### src/rtl/light_safety_monitor.sv
// rtl/light_safety_monitor.sv - traffic light safety monitor with fault latch and flashing red
//
// Checks the controller's per-direction light codes every cycle for illegal
// encodings, conflicting greens, illegal sequences and dwell-time violations.
// Legal codes reach the lamp drivers one cycle later; a violation latches a
// fault code and flashes red on both directions until software clears it.
//
// Ports:
//   clk         clock
//   rst         asynchronous active-high reset
//   a_in, b_in  light codes from the controller (001 green, 010 yellow, 100 red)
//   fault_clr   synchronous fault clear, ignored while no fault is latched
//   a_out,b_out lamp drive
//   fault       latched fault flag
//   fault_code  first detected violation, 0 when none
module light_safety_monitor #(
  parameter int MIN_GREEN  = 5,
  parameter int YEL_TIME   = 1,
  parameter int MIN_CLEAR  = 1,
  parameter int FLASH_HALF = 2,
  parameter int CNT_W      = 4
) (
  input  logic       clk,
  input  logic       rst,
  input  logic [2:0] a_in,
  input  logic [2:0] b_in,
  input  logic       fault_clr,
  output logic [2:0] a_out,
  output logic [2:0] b_out,
  output logic       fault,
  output logic [2:0] fault_code
);

  localparam logic [2:0] GRN = 3'b001;
  localparam logic [2:0] YEL = 3'b010;
  localparam logic [2:0] RED = 3'b100;

  localparam logic [CNT_W-1:0] CNT_MAX = {CNT_W{1'b1}};
  localparam logic [CNT_W-1:0] MG      = CNT_W'(MIN_GREEN);
  localparam logic [CNT_W-1:0] YT      = CNT_W'(YEL_TIME);
  localparam logic [CNT_W-1:0] MC      = CNT_W'(MIN_CLEAR);

  localparam int FW = $clog2(FLASH_HALF) + 1;
  localparam logic [FW-1:0] FLASH_LAST = FW'(FLASH_HALF - 1);

  logic [2:0]       s_a, s_b;
  logic [CNT_W-1:0] dw_a, dw_b, ar;
  logic             armed;
  logic [FW-1:0]    flash_cnt;
  logic             flash_on;

  logic [2:0] code_a, code_b, viol;

  function automatic logic is_valid(input logic [2:0] v);
    return (v == GRN) || (v == YEL) || (v == RED);
  endfunction

  function automatic logic [CNT_W-1:0] sat_inc(input logic [CNT_W-1:0] v);
    return (v == CNT_MAX) ? v : v + 1'b1;
  endfunction

  // Sequence/dwell check for one direction; only meaningful on an armed,
  // already-valid sample. Each transition can raise at most one code.
  function automatic logic [2:0] dir_code(input logic [2:0] in,
                                          input logic [2:0] s,
                                          input logic [CNT_W-1:0] dw,
                                          input logic [CNT_W-1:0] arv);
    logic [2:0] c;
    c = 3'd0;
    if (in != s) begin
      if (s == GRN && in == YEL) begin
        if (dw < MG) c = 3'd4;
      end else if (s == YEL && in == RED) begin
        if (dw != YT) c = 3'd5;
      end else if (s == RED && in == GRN) begin
        if (arv < MC) c = 3'd6;
      end else begin
        c = 3'd3;
      end
    end else if (s == YEL && dw >= YT) begin
      c = 3'd5;  // yellow overstay
    end
    return c;
  endfunction

  always_comb begin
    code_a = dir_code(a_in, s_a, dw_a, ar);
    code_b = dir_code(b_in, s_b, dw_b, ar);
    viol   = 3'd0;
    if (!is_valid(a_in) || !is_valid(b_in)) begin
      viol = 3'd1;
    end else if (a_in != RED && b_in != RED) begin
      viol = 3'd2;
    end else if (armed) begin
      // lowest nonzero code wins; A takes ties
      if (code_a != 3'd0 && (code_b == 3'd0 || code_a <= code_b)) viol = code_a;
      else viol = code_b;
    end
  end

  always_ff @(posedge clk or posedge rst) begin
    if (rst) begin
      s_a        <= RED;
      s_b        <= RED;
      dw_a       <= '0;
      dw_b       <= '0;
      ar         <= '0;
      armed      <= 1'b0;
      fault      <= 1'b0;
      fault_code <= 3'd0;
      flash_cnt  <= '0;
      flash_on   <= 1'b1;
    end else if (fault) begin
      if (fault_clr) begin
        // the sample at this edge is dropped; the next one is a fresh start
        fault      <= 1'b0;
        fault_code <= 3'd0;
        armed      <= 1'b0;
      end else if (flash_cnt == FLASH_LAST) begin
        flash_cnt <= '0;
        flash_on  <= ~flash_on;
      end else begin
        flash_cnt <= flash_cnt + 1'b1;
      end
    end else if (viol != 3'd0) begin
      fault      <= 1'b1;
      fault_code <= viol;
      flash_cnt  <= '0;
      flash_on   <= 1'b1;
    end else begin
      s_a   <= a_in;
      s_b   <= b_in;
      dw_a  <= (a_in == s_a && armed) ? sat_inc(dw_a) : CNT_W'(1);
      dw_b  <= (b_in == s_b && armed) ? sat_inc(dw_b) : CNT_W'(1);
      if (a_in == RED && b_in == RED)
        ar <= (s_a == RED && s_b == RED && armed) ? sat_inc(ar) : CNT_W'(1);
      else
        ar <= '0;
      armed <= 1'b1;
    end
  end

  always_comb begin
    a_out = s_a;
    b_out = s_b;
    if (fault) begin
      a_out = flash_on ? RED : 3'b000;
      b_out = flash_on ? RED : 3'b000;
    end
  end

endmodule

### config.mk
export PLATFORM = asap7
export DESIGN_NAME = light_safety_monitor
export DESIGN_NICKNAME = d
export VERILOG_FILES = /design/src/rtl/light_safety_monitor.sv
export SDC_FILE = /design/constraint.sdc
export NUM_CORES = 1
export LEC_CHECK = 0
export ABC_AREA = 1
export BUFFER_PORTS_ARGS = -buffer_cell BUFx2_ASAP7_75t_R
export CAP_MARGIN = 10
export CORE_MARGIN = 3
export CORE_UTILIZATION = 35
export CORNER = BC
export DETAILED_ROUTE_END_ITERATION = 10
export REMOVE_ABC_BUFFERS = 1
export SLEW_MARGIN = 15
export SYNTH_ARGS = -nofsm -noshare
export SYNTH_HDL_FRONTEND = slang
export SYNTH_SLANG_ARGS = --single-unit
### constraint.sdc
# times in ps, capacitances in fF
create_clock -name clk -period 324 [get_ports clk]
set_input_delay 0 -clock clk [delete_from_list [all_inputs] [get_ports clk]]
set_output_delay 0 -clock clk [all_outputs]
set_load 2 [all_outputs]
Word level (Yosys, flattened, before mapping)
Cells that the tools add are included.
Widths: inputs -> output; s select.

operators by class
  bitwise logic cells = 3
  equal/unequal tests = 31
  mux-type cells = 46
  reductions and logical operators = 35
  add/sub/neg operators = 4
  $lt $le $gt $ge = 6

operator list
  operator             count
  $mux 3               25
  $mux 4               7
  $logic_and 1x1->1    15
  $add 4x1->4 const B  3
  $eq 3x1->1 const B   4
  $eq 3x2->1 const B   4
  $eq 3x3->1 const B   4
  $eq 4x4->1 const B   3
  $reduce_and 3->1     4
  $mux 1               10
  $ne 2x2->1 const B   5
  $ne 3x3->1 const B   3
  $ge 4x1->1 const B   2
  $lt 4x3->1 const B   2
  $mux 2               4
  $ne 4x1->1 const B   2
  $reduce_and 2->1     4
  $eq 3x3->1           2
  $logic_or 1x1->1     6
  $ne 3x3->1           2
  $reduce_bool 3->1    2
  $lt 4x1->1 const B   1
  $le 3x3->1           1
  $logic_not 3->1      1
  other kinds (6)      9

word-level totals
  output and inout port bits = 10
  register bits = 26

Logic depth before layout (Yosys ltp)
Gate-level depths: netlist (run 1).

  word-level depth = 16
  gate-level depth with buffers = 19

Worst setup path after synthesis (run 1)
OpenSTA, ideal clock, no wires.

  path type = register -> register
  from = reg dw_b[3]
  to = reg dw_b[2]
  slack = -4.4 ps
  path buffers = 1
  clock period less this slack = 328.4 ps
  cell stages (with the launch flop) = 19
  arrival = 313.4 ps
  library setup time = 15.0 ps
  path through = DFFASRHQNx1 NAND2x1 NOR2x1 NAND2x1 INVx1 NOR2x1 NOR2x1 NAND2x1 NOR2x1 NAND2x1 OAI21x1 OAI21x1 NOR2x1 OAI21x1 INVx2 NAND3x1 BUFx4f OAI21x1 NAND2x1

on the way
  word-level cells in the longest chain between the ends = 15
  elaborated cells between the ends (all ways) = 23
  those cells by class = 3 x order compare; 3 x eq/ne; 10 x mux; 1 x bitwise; 6 x reduce/logical

RTL lines
  item                                                 line  text
  from (decl)                                          47    logic [CNT_W-1:0] dw_a, dw_b, ar;
  from (signal assigned)                               134   dw_b <= (b_in == s_b && armed) ? sat_inc(dw_b) : CNT_W'(1);
  branches (longest 14 deep; another with $lt 4x3->1)  --
  $reduce_and 3->1 (no source line) (*)                --

Every way passes the cells marked *.
A chain may end at the register's enable or synchronous reset.

Final worst setup path (run 1)
  from = reg s_a[2]
  to = reg dw_a[2]

on the way
  word-level cells in the longest chain between the ends = 16
  elaborated cells between the ends (all ways) = 28
  those cells by class = 1 x order compare; 6 x eq/ne; 10 x mux; 1 x bitwise; 10 x reduce/logical

RTL lines
  item                               line  text
  from (decl)                        46    logic [2:0] s_a, s_b;
  from (signal assigned)             131   s_a <= a_in;
  $eq 3x3->1                         75    end else if (s == RED && in == GRN) begin
  $logic_and 1x1->1                  75
  $mux 3                             75
  $mux 3                             73    end else if (s == YEL && in == RED) begin
  $mux 3                             71    if (s == GRN && in == YEL) begin
  $mux 3                             70    if (in != s) begin
  $le 3x3->1                         96    if (code_a != 3'd0 && (code_b == 3'd0 || code_a <= code_b)) viol = code_a;
  $logic_or 1x1->1                   96
  $logic_and 1x1->1                  96
  $mux 3                             96
  $mux 3                             94    end else if (armed) begin
  $mux 3                             92    end else if (a_in != RED && b_in != RED) begin
  $mux 3                             90    if (!is_valid(a_in) || !is_valid(b_in)) begin
  $reduce_bool 3->1                  125   end else if (viol != 3'd0) begin
  $not 1->1 (no source line)         --
  $reduce_and 3->1 (no source line)  --
  to (signal assigned)               133   dw_a <= (a_in == s_a && armed) ? sat_inc(dw_a) : CNT_W'(1);
  to (decl)                          47

Parallel ways exist; a longest one is shown, timed or not.

==> results.py, run 1 <==
metrics = {
    "outcome": {
        "status": "finished with violations",
        "violations": "hold timing",
    },
    "sta": {
        "setup_viol": 0,
        "rsz0062_at_grt": "yes",
        "fin_crit_sh_pct": 99.4,
        "clock.fmax_mhz": 3100,
        "slew_viol_final": 0,
        "clock-skew-final_ps": 3.27,
        "finalSetupTns_ps": 0,
        "hold_slack_ps": -1.27,
        "tightest_slew_ps": 98.1,
        "fin_crit_ps": 322,
        "maxSlewHeadroom_pct": 69.3,
        "hold_violations": 2,
    },
    "setup_path": {
        "worstPathMaxFanout": 5,
        "crit_arrival_ps": 353,
        "end_kind": "register",
        "crit_required_ps": 354,
        "ff2ff_path_depth": 17,
        "r2r_slack_ps": 2,
        "cp_slowest_cell": "DFFASRHQNx1",
        "path_buf_inv": 4,
        "path_cells": "BUFx3 -> XNOR2x2 -> NOR2x1 -> AOI21x1 -> OAI21x1 -> NAND2x1 -> BUFx3 -> NAND3x1 -> NAND2x1 -> AOI21x1 -> BUFx6f -> OAI21x1 -> AOI21x1 -> NAND3x2 -> BUFx6f -> OAI21x1 -> NAND2x1",
        "regToRegEndpoint": "dw_a[2]",
        "cp-start-kind": "register",
        "crit_cells": 17,
        "cp-startpoint": "s_a[2]",
        "crit_family": "simple AND/OR/NAND/NOR gates",
        "reg2reg_from": "s_a[2]",
        "path_class": "register to register",
        "slowest_delay_ps": 46,
        "critPathCapture": "dw_a[2]",
    },
    "clock_tree": {
        "cts.clk_slew.worst_paths_ps": 23,
        "clkSinkCount": 26,
        "cts-root-buf": "BUFx4",
        "clk_latency_ps": 42,
        "cts_buffers": 3,
        "cts_tree": "built",
        "cts_max_level": 1,
        "cts_buffer_depth": 2,
    },
    "finish": {
        "layout.cells.non_filler": 510,
        "regArea_um2": 9.86,
        "diodes": 0,
        "layout_commonest_cell": "INVx1",
        "multi_input_area_um2": 26.3,
        "layout-drive-gt1-share_pct": 28.8,
        "nets": 445,
        "mostFrequentLayoutCells": "INVx1 (55), NAND2x1 (51), NOR2x1 (49), BUFx3 (40), OAI21x1 (39)",
        "syn2layout_area_growth_pct": 25.1,
        "n_fill_cell": 579,
    },
    "synthesis": {
        "synth_area_um2": 40.0,
        "ys_seq_elements": 26,
        "synth_ff_type": "DFFASRHQNx1",
        "avgSynthCellArea_um2": 0.119,
        "yosysSeqAreaShare_pct": 24.6,
        "yosysUniqueCellTypes": 28,
        "synth_cells": 337,
        "async_reset_ff_share_pct": 100,
        "yosys_warnings": 1,
    },
    "power_and_ir_drop": {
        "p_leak_uw": 0.0296,
        "ir_worst_vdd_uv": 4120,
        "p_seq_share_pct": 23.4,
        "finalPower_uw": 550,
        "pwr-share-clk_pct": 11.2,
        "swShare_pct": 46.1,
        "cell_internal_pwr_uw": 296,
        "switching_power_uw": 254,
        "comb_power_share_pct": 65.4,
        "p_per_area_nw_per_um2": 11000,
    },
    "global_routing": {
        "m3_usage_pct": 6.77,
        "grtUsagem2_pct": 7.53,
        "grt_use_total_pct": 3.32,
        "grt_pass1_vias": 2615,
        "grt_pass1_wl_mm": 1.26,
        "m4_usage_pct": 0.609,
        "grt.busiest_layer": "M2",
        "overflow": 0,
        "grt_start_max_net_pins": 15,
    },
    "detailed_routing": {
        "ant_nets": 0,
        "drtIter0Drc": 47,
        "drc": 0,
        "dr.pass1.iters": 4,
        "num_vias": 2878,
        "drt_wl_total_um": 795,
        "viasPerCell": 5.64,
        "avgRoutedWirePerCell_um": 1.56,
    },
    "placed_design": {
        "gp_congestion": 0.536,
        "portBuffers": 18,
        "dp_hpwl_um": 624,
        "place_inst": 460,
    },
    "min_path": {
        "hold_class": "primary input to async pin",
    },
    "floorplanning": {
        "die_w_um": 16.7,
        "die_height_um": 16.7,
        "coreArea_um2": 109,
        "initial_core_util_pct": 36.7,
        "io_pins": 19,
        "rows": 38,
        "dieArea_um2": 279,
    },
    "flow_run": {
        "drv_cap": 0,
    },
}
[layer usage]
metal,vias up,wire length [um]
M5,2,26
M1,1205,-
M6,0,0
M7,-,0
M3,66,407
M2,1585,325
M4,20,35
[state kept, by name (all words and copies together), names as in the netlist]
signal / count
s_a: 3
dw_a: 4
fault_code: 3
dw_b: 4
armed: 1
ar: 4
s_b: 3
flash_cnt: 2
flash_on: 1
fault: 1
[how the worst min path moves through the flow]
stage                 start  slack [ps]      to
global placement        rst          24  s_a[1]
detailed placement      rst          24  s_a[1]
global route            rst           1  s_a[1]
finish                  rst          -1  s_a[1]
CTS                     rst         0.3  s_a[1]
floorplan           a_in[0]           2  s_a[0]
[logic make-up after synthesis]
group | count (synthesis) | synth area share [%]
AND/OR/NAND/NOR | 170 | 44.3
buffers and inverters | 76 | 11.6
flip-flops | 26 | 24.6
AO/OA/AOI/OAI | 57 | 16.5
XOR/XNOR | 7 | 2.88
other | 1 | 0.109
[cell usage after synthesis (all sizes together), types with 3 or more instances]
master	count	share of area [%]
INV	61	6.8
NAND2	59	13
NOR2	56	13
OAI21	39	11
DFFASRHQN	26	25
NAND3	21	8.7
BUF	15	4.8
AOI21	14	4.1
AND3	13	2.8
NOR3	9	3.9
AND2	8	1.7
XOR2	4	1.7
AO21	3	0.66
XNOR2	3	1.2
[per-stage QoR]
step / cell area [um^2] / setup WS [ps] / utilization, %
finish: 50.1 / 1.81 / 45.9
detailed placement: 44.7 / -2.70 / 41.0
CTS: 46.9 / 2.03 / 43.0
global placement: 44.7 / 0.812 / 41.0
floorplan: 39.2 / -31.8 / -
global route: 50.1 / -12.3 / 45.9
[layout make-up]
| cell class | instances | share of cell area [%] |
|---|---|---|
| Sequential cell | 26 | 19.7 |
| Clock buffer | 3 | 0.611 |
| Tie cell | 26 | 2.27 |
| Timing Repair Buffer | 84 | 15.1 |
| Multi-Input combinational cell | 234 | 52.4 |
| Tap cell | 76 | 4.42 |
| Inverter | 61 | 5.50 |
[worst reg2reg max path, stage delays in order (launching register included)]
cell and delay (ps):
DFFASRHQNx1 46, BUFx3 20, XNOR2x2 25, NOR2x1 11, AOI21x1 14, OAI21x1 21, NAND2x1 18, BUFx3 16
NAND3x1 7, NAND2x1 15, AOI21x1 14, BUFx6f 16, OAI21x1 10, AOI21x1 17, NAND3x2 23, BUFx6f 18
OAI21x1 10, NAND2x1 11
[power by group through the flow]
stage / Combinational (uW) / Sequential [uW] / Clock, uW
after global placement: 269 / 141 / 0
after floorplan: 196 / 154 / 0
final: 360 / 129 / 61.8
after global routing: 377 / 130 / 66.0
after CTS: 303 / 129 / 62.3
after detailed placement: 270 / 141 / 0
[timing repair]
| action | in CTS | in global routing |
|---|---|---|
| cloned | 0 | 1 |
| resized for setup | 0 | 18 |
| hold buffers | 16 | 0 |
| hold endpoints to repair | 25 | 0 |
| setup buffers | 7 | 23 |
| pin swaps | 1 | 34 |
| setup endpoints to repair | 14 | 24 |
Power figures use the tool's default switching activity.
==> run 2: changes to the inputs <==
HOLD_SLACK_MARGIN = 8.0   (was unset)
==> results.py, run 2 (same netlist as run 1, synthesis figures left out) <==
metrics = {
    "setup_path": {
        "slowest_delay_ps": 46,
        "crit_arrival_ps": 352,
        "crit_required_ps": 354,
        "path_cells": "BUFx3 -> XNOR2x2 -> NOR2x1 -> AOI21x1 -> OAI21x1 -> NAND2x1 -> BUFx3 -> NAND3x1 -> NAND2x1 -> AOI21x1 -> BUFx6f -> OAI21x1 -> AOI21x1 -> NAND3x2 -> BUFx6f -> OAI21x1 -> NAND2x1",
        "worstPathMaxFanout": 5,
        "crit_family": "simple AND/OR/NAND/NOR gates",
        "path_class": "register to register",
        "cp_slowest_cell": "DFFASRHQNx1",
        "end_kind": "register",
        "r2r_slack_ps": 2,
        "cp-start-kind": "register",
        "path_buf_inv": 4,
    },
    "clock_tree": {
        "clkSinkCount": 26,
        "cts_buffer_depth": 2,
        "cts-root-buf": "BUFx4",
        "cts.clk_slew.worst_paths_ps": 22,
        "cts_buffers": 3,
        "clk_latency_ps": 42,
        "cts_max_level": 1,
        "cts_tree": "built",
    },
    "power_and_ir_drop": {
        "cell_internal_pwr_uw": 298,
        "switching_power_uw": 255,
        "p_seq_share_pct": 23.2,
        "pwr-share-clk_pct": 11.1,
        "swShare_pct": 46.0,
        "ir_worst_vdd_uv": 4130,
        "comb_power_share_pct": 65.7,
        "p_leak_uw": 0.0301,
        "finalPower_uw": 553,
        "p_per_area_nw_per_um2": 10900,
    },
    "detailed_routing": {
        "wl_m4_um": 38,
        "ant_nets": 0,
        "viasPerCell": 5.63,
        "drtIter0Drc": 75,
        "wirelength_m2_um": 326,
        "dr.pass1.iters": 4,
        "avgRoutedWirePerCell_um": 1.57,
        "dr_wl_m3_um": 432,
        "drc": 0,
        "drt_wl_total_um": 818,
        "num_vias": 2931,
    },
    "floorplanning": {
        "coreArea_um2": 109,
        "io_pins": 19,
        "dieArea_um2": 279,
        "initial_core_util_pct": 36.7,
        "die_height_um": 16.7,
        "die_w_um": 16.7,
        "rows": 38,
    },
    "finish": {
        "syn2layout_area_growth_pct": 27.1,
        "mostFrequentLayoutCells": "INVx1 (55), NAND2x1 (51), NOR2x1 (49), BUFx2 (45), BUFx3 (40)",
        "layout.cells.non_filler": 521,
        "fin_util_pct": 46.6,
        "layout_commonest_cell": "INVx1",
        "reg_top3": "ar: 4 flops, dw_a: 4 flops, dw_b: 4 flops",
        "layout-drive-gt1-share_pct": 30.6,
        "diodes": 0,
        "nets": 456,
        "stdcell_area_um2": 50.9,
    },
    "sta": {
        "maxSlewHeadroom_pct": 74.4,
        "clock.fmax_mhz": 3110,
        "rsz0062_at_grt": "yes",
        "tightest_slew_ps": 81.9,
        "setup_viol": 0,
        "fin_crit_ps": 322,
        "fin_crit_sh_pct": 99.3,
        "clock-skew-final_ps": 3.08,
        "hold_violations": 0,
        "slew_viol_final": 0,
        "hold_slack_ps": 12.8,
    },
    "placed_design": {
        "gp_congestion": 0.536,
        "place_inst": 460,
        "placed_area_um2": 44.7,
        "portBuffers": 18,
        "dp_hpwl_um": 624,
    },
    "global_routing": {
        "grt_start_max_net_pins": 15,
        "overflow": 0,
        "grt_pass1_wl_mm": 1.28,
        "grt_pass1_vias": 2665,
        "grt_use_total_pct": 3.38,
    },
    "outcome": {
        "status": "complete, no violations",
    },
    "min_path": {
        "hold_class": "primary input to register",
    },
    "flow_run": {
        "drv_cap": 0,
    },
}
-- run 2: cell types whose count changed in the layout (fill, tap and decap cells not counted) --
cell   before  now
BUFx2      34   45
-- run 2: routing by layer --
layer	up-vias	share of wire, %	GRT usage (%)
M7	-	0	0
M6	0	0	0
M5	0	2.7	0.970
M4	18	4.6	0.623
M3	64	53	7.03
M2	1621	40	7.59
M1	1228	-	-
-- run 2: area by class of cell --
cell class / count / area [um^2]
clock buffer: 3 / 0.306
timing repair buffer: 95 / 8.35
tie: 26 / 1.14
multi-input combinational: 234 / 26.3
fill: 579 / 58.2
sequential: 26 / 9.86
tap: 76 / 2.22
inverter: 61 / 2.76
-- run 2: worst register-to-register path: stages, from the launching register on --
cell,delay (ps)
DFFASRHQNx1,46
BUFx3,20
XNOR2x2,24
NOR2x1,11
AOI21x1,14
OAI21x1,21
NAND2x1,18
BUFx3,16
NAND3x1,7
NAND2x1,15
AOI21x1,14
BUFx6f,16
OAI21x1,10
AOI21x1,17
NAND3x2,23
BUFx6f,18
OAI21x1,10
NAND2x1,11
-- run 2: final timing paths --
kind,cells after the start,from,endpoint
worst max-delay path,17,s_a[2],dw_a[2]
worst min-delay path,8,fault_clr,fault
worst max register to register,17,s_a[2],dw_a[2]
worst min register to register,1,fault_code[0],fault_code[0]
max in group asynchronous,8,rst,flash_on
min in group asynchronous,7,rst,s_a[2]
-- run 2: timing repair --
action,4_1_cts,5_1_grt
pin swaps,1,34
setup endpoints to repair,14,24
resized for setup,0,18
hold endpoints to repair,26,0
hold buffers,27,0
gates cloned,0,1
setup buffers,7,23
-- run 2: power groups by stage --
stage,combinational (uW),clock (uW),sequential (uW)
after floorplan,196,0,154
after global placement,269,0,141
after detailed placement,270,0,141
after CTS,305,62.3,129
after global routing,380,66.0,130
final,363,61.4,129
-- run 2: stage by stage --
step | TNS (ps) | setup slack (ps)
global route | -193 | -12.3
global placement | 0 | 0.812
finish | 0 | 2.23
floorplan | -665 | -31.8
CTS | 0 | 2.03
detailed placement | -17.8 | -2.70
==> run 3: changes to the inputs <==
CORE_UTILIZATION = 45   (was 35)
PLACE_DENSITY = 0.66   (was unset)
SETUP_SLACK_MARGIN = 20.0   (was unset)
==> results.py, run 3 (same netlist as run 1, synthesis figures left out) <==
metrics = {
    "detailed_routing": {
        "wirelength_m2_um": 315,
        "top_layer_used": "M5",
        "avgRoutedWirePerCell_um": 1.54,
        "drc": 0,
        "ant_nets": 0,
        "dr.pass1.iters": 2,
        "wl_m4_um": 50,
        "num_vias": 3039,
        "dr_wl_m3_um": 421,
        "drt_wl_total_um": 809,
        "drtIter0Drc": 47,
        "viasPerCell": 5.80,
    },
    "outcome": {
        "status": "complete, no violations",
    },
    "floorplanning": {
        "io_pins": 19,
        "die_height_um": 15.4,
        "rows": 34,
        "dieArea_um2": 238,
        "coreArea_um2": 86.3,
        "initial_core_util_pct": 46.4,
        "die_w_um": 15.4,
    },
    "sta": {
        "clock.fmax_mhz": 3100,
        "clock-skew-final_ps": 4.64,
        "finalSetupTns_ps": 0,
        "hold_violations": 0,
        "rsz0062_at_grt": "yes",
        "setup_viol": 0,
        "tightest_slew_ps": 177,
        "maxSlewHeadroom_pct": 44.8,
        "slew_viol_final": 0,
        "fin_crit_sh_pct": 99.6,
        "fin_crit_ps": 323,
    },
    "clock_tree": {
        "clkSinkCount": 26,
        "cts_tree": "built",
        "cts_max_level": 1,
        "cts_buffer_depth": 2,
        "cts.clk_slew.worst_paths_ps": 35,
        "cts_buffers": 3,
        "cts-root-buf": "BUFx2",
        "clk_latency_ps": 39,
    },
    "global_routing": {
        "grt_pass1_wl_mm": 1.30,
        "grt_use_total_pct": 4.00,
        "overflow": 0,
        "grt_pass1_vias": 2802,
        "grt_start_max_net_pins": 27,
    },
    "setup_path": {
        "path_common_cell": "BUFx3",
        "cp_slowest_cell": "DFFASRHQNx1",
        "cp-start-kind": "register",
        "path_cells": "BUFx3 -> INVx3 -> NAND3x1 -> BUFx3 -> NOR3x2 -> BUFx3 -> NOR2x1 -> NAND3x1 -> AOI21x1 -> NAND2x1 -> AOI21x1 -> OAI21x1 -> OAI21x1 -> BUFx3 -> NOR3x2 -> BUFx6f -> NAND2x1 -> NAND2x1",
        "path_class": "register to register",
        "crit_required_ps": 351,
        "end_kind": "register",
        "slowest_delay_ps": 49,
        "crit_arrival_ps": 349,
        "worstPathMaxFanout": 6,
    },
    "placed_design": {
        "dp_hpwl_um": 590,
        "gp_congestion": 0.547,
        "placed_area_um2": 44.3,
        "portBuffers": 18,
    },
    "min_path": {
        "hold_class": "primary input to register",
    },
    "finish": {
        "stdcell_area_um2": 52.3,
        "layout-drive-gt1-share_pct": 34.4,
        "nets": 466,
        "mostFrequentLayoutCells": "BUFx3 (51), INVx1 (50), NAND2x1 (49), NOR2x1 (47), BUFx2 (42)",
        "syn2layout_area_growth_pct": 30.7,
        "reg_top3": "ar: 4 flops, dw_a: 4 flops, dw_b: 4 flops",
        "layout_commonest_cell": "BUFx3",
        "diodes": 0,
    },
    "power_and_ir_drop": {
        "p_leak_uw": 0.0321,
        "ir_worst_vdd_uv": 3120,
        "p_per_area_nw_per_um2": 11200,
    },
    "flow_run": {
        "drv_cap": 0,
    },
}
[run 3: changes by cell type in the layout (fill, tap and decap cells not counted), sizes merged]
| cell | delta |
|---|---|
| BUF | +11 |
[run 3: final timing paths]
check	startpoint	end	slack, ps	cells past startpoint
setup / recovery	s_a[2]	ar[3]	1	18
hold / removal	b_in[0]	s_b[0]	10	5
setup reg to reg	s_a[2]	ar[3]	1	18
hold reg to reg	fault_code[0]	fault_code[0]	39	1
max in group asynchronous	rst	flash_on	248	3
min in group asynchronous	rst	s_a[1]	11	3
[run 3: critical path: cells and delay by family (launching register included)]
| family | cells | cell delay (ps) |
|---|---|---|
| AO/OA/AOI/OAI | 4 | 56 |
| buffers and inverters | 6 | 100 |
| flip-flops | 1 | 49 |
| AND/OR/NAND/NOR | 8 | 97 |
[run 3: final cells by class]
type                            instances  area (um^2)
Fill cell                             463         33.9
Multi-Input combinational cell        234         26.6
Sequential cell                        26         9.86
Timing Repair Buffer                  105         9.49
Inverter                               61         2.84
Tap cell                               68         1.98
Tie cell                               26         1.14
Clock buffer                            4        0.394
[run 3: where the power goes]
part | total (uW) | internal (uW) | switching (uW) | leakage (uW)
clock network | 66.1 | 26.7 | 39.4 | 0.000283
registers | 129 | 113 | 16.5 | 0.00287
logic | 389 | 182 | 208 | 0.0289
total | 585 | 321 | 264 | 0.0321
[run 3: timing repair]
item                                    4_1_cts  5_1_grt
gates cloned                                  3        0
endpoints found under the hold margin        36        0
endpoints found under the setup margin       26       26
setup buffers                                32       13
gates resized for setup                      26       13
pin swaps                                    12       18
hold buffers                                 21        0
[run 3: stage by stage]
step                      std cells  hold slack (ps)  total power, uW  util [%]  worst slack [ps]
after global placement          451             24.1              404      51.3             -6.30
final                           524             10.1              585      60.7              1.31
after detailed placement        451             24.5              405      51.3             -6.82
after CTS                       511             8.72              543      58.5              2.62
after floorplan                 347             2.49              350         -             -31.8
after global routing            524             9.11              607      60.7             -9.45
[run 3: routing by layer]
layer	global-route usage, %	vias to the layer above
M3	8.47	106
M1	-	1247
M2	8.76	1670
M4	0.776	16
M7	0	-
M6	0	0
M5	1.13	0
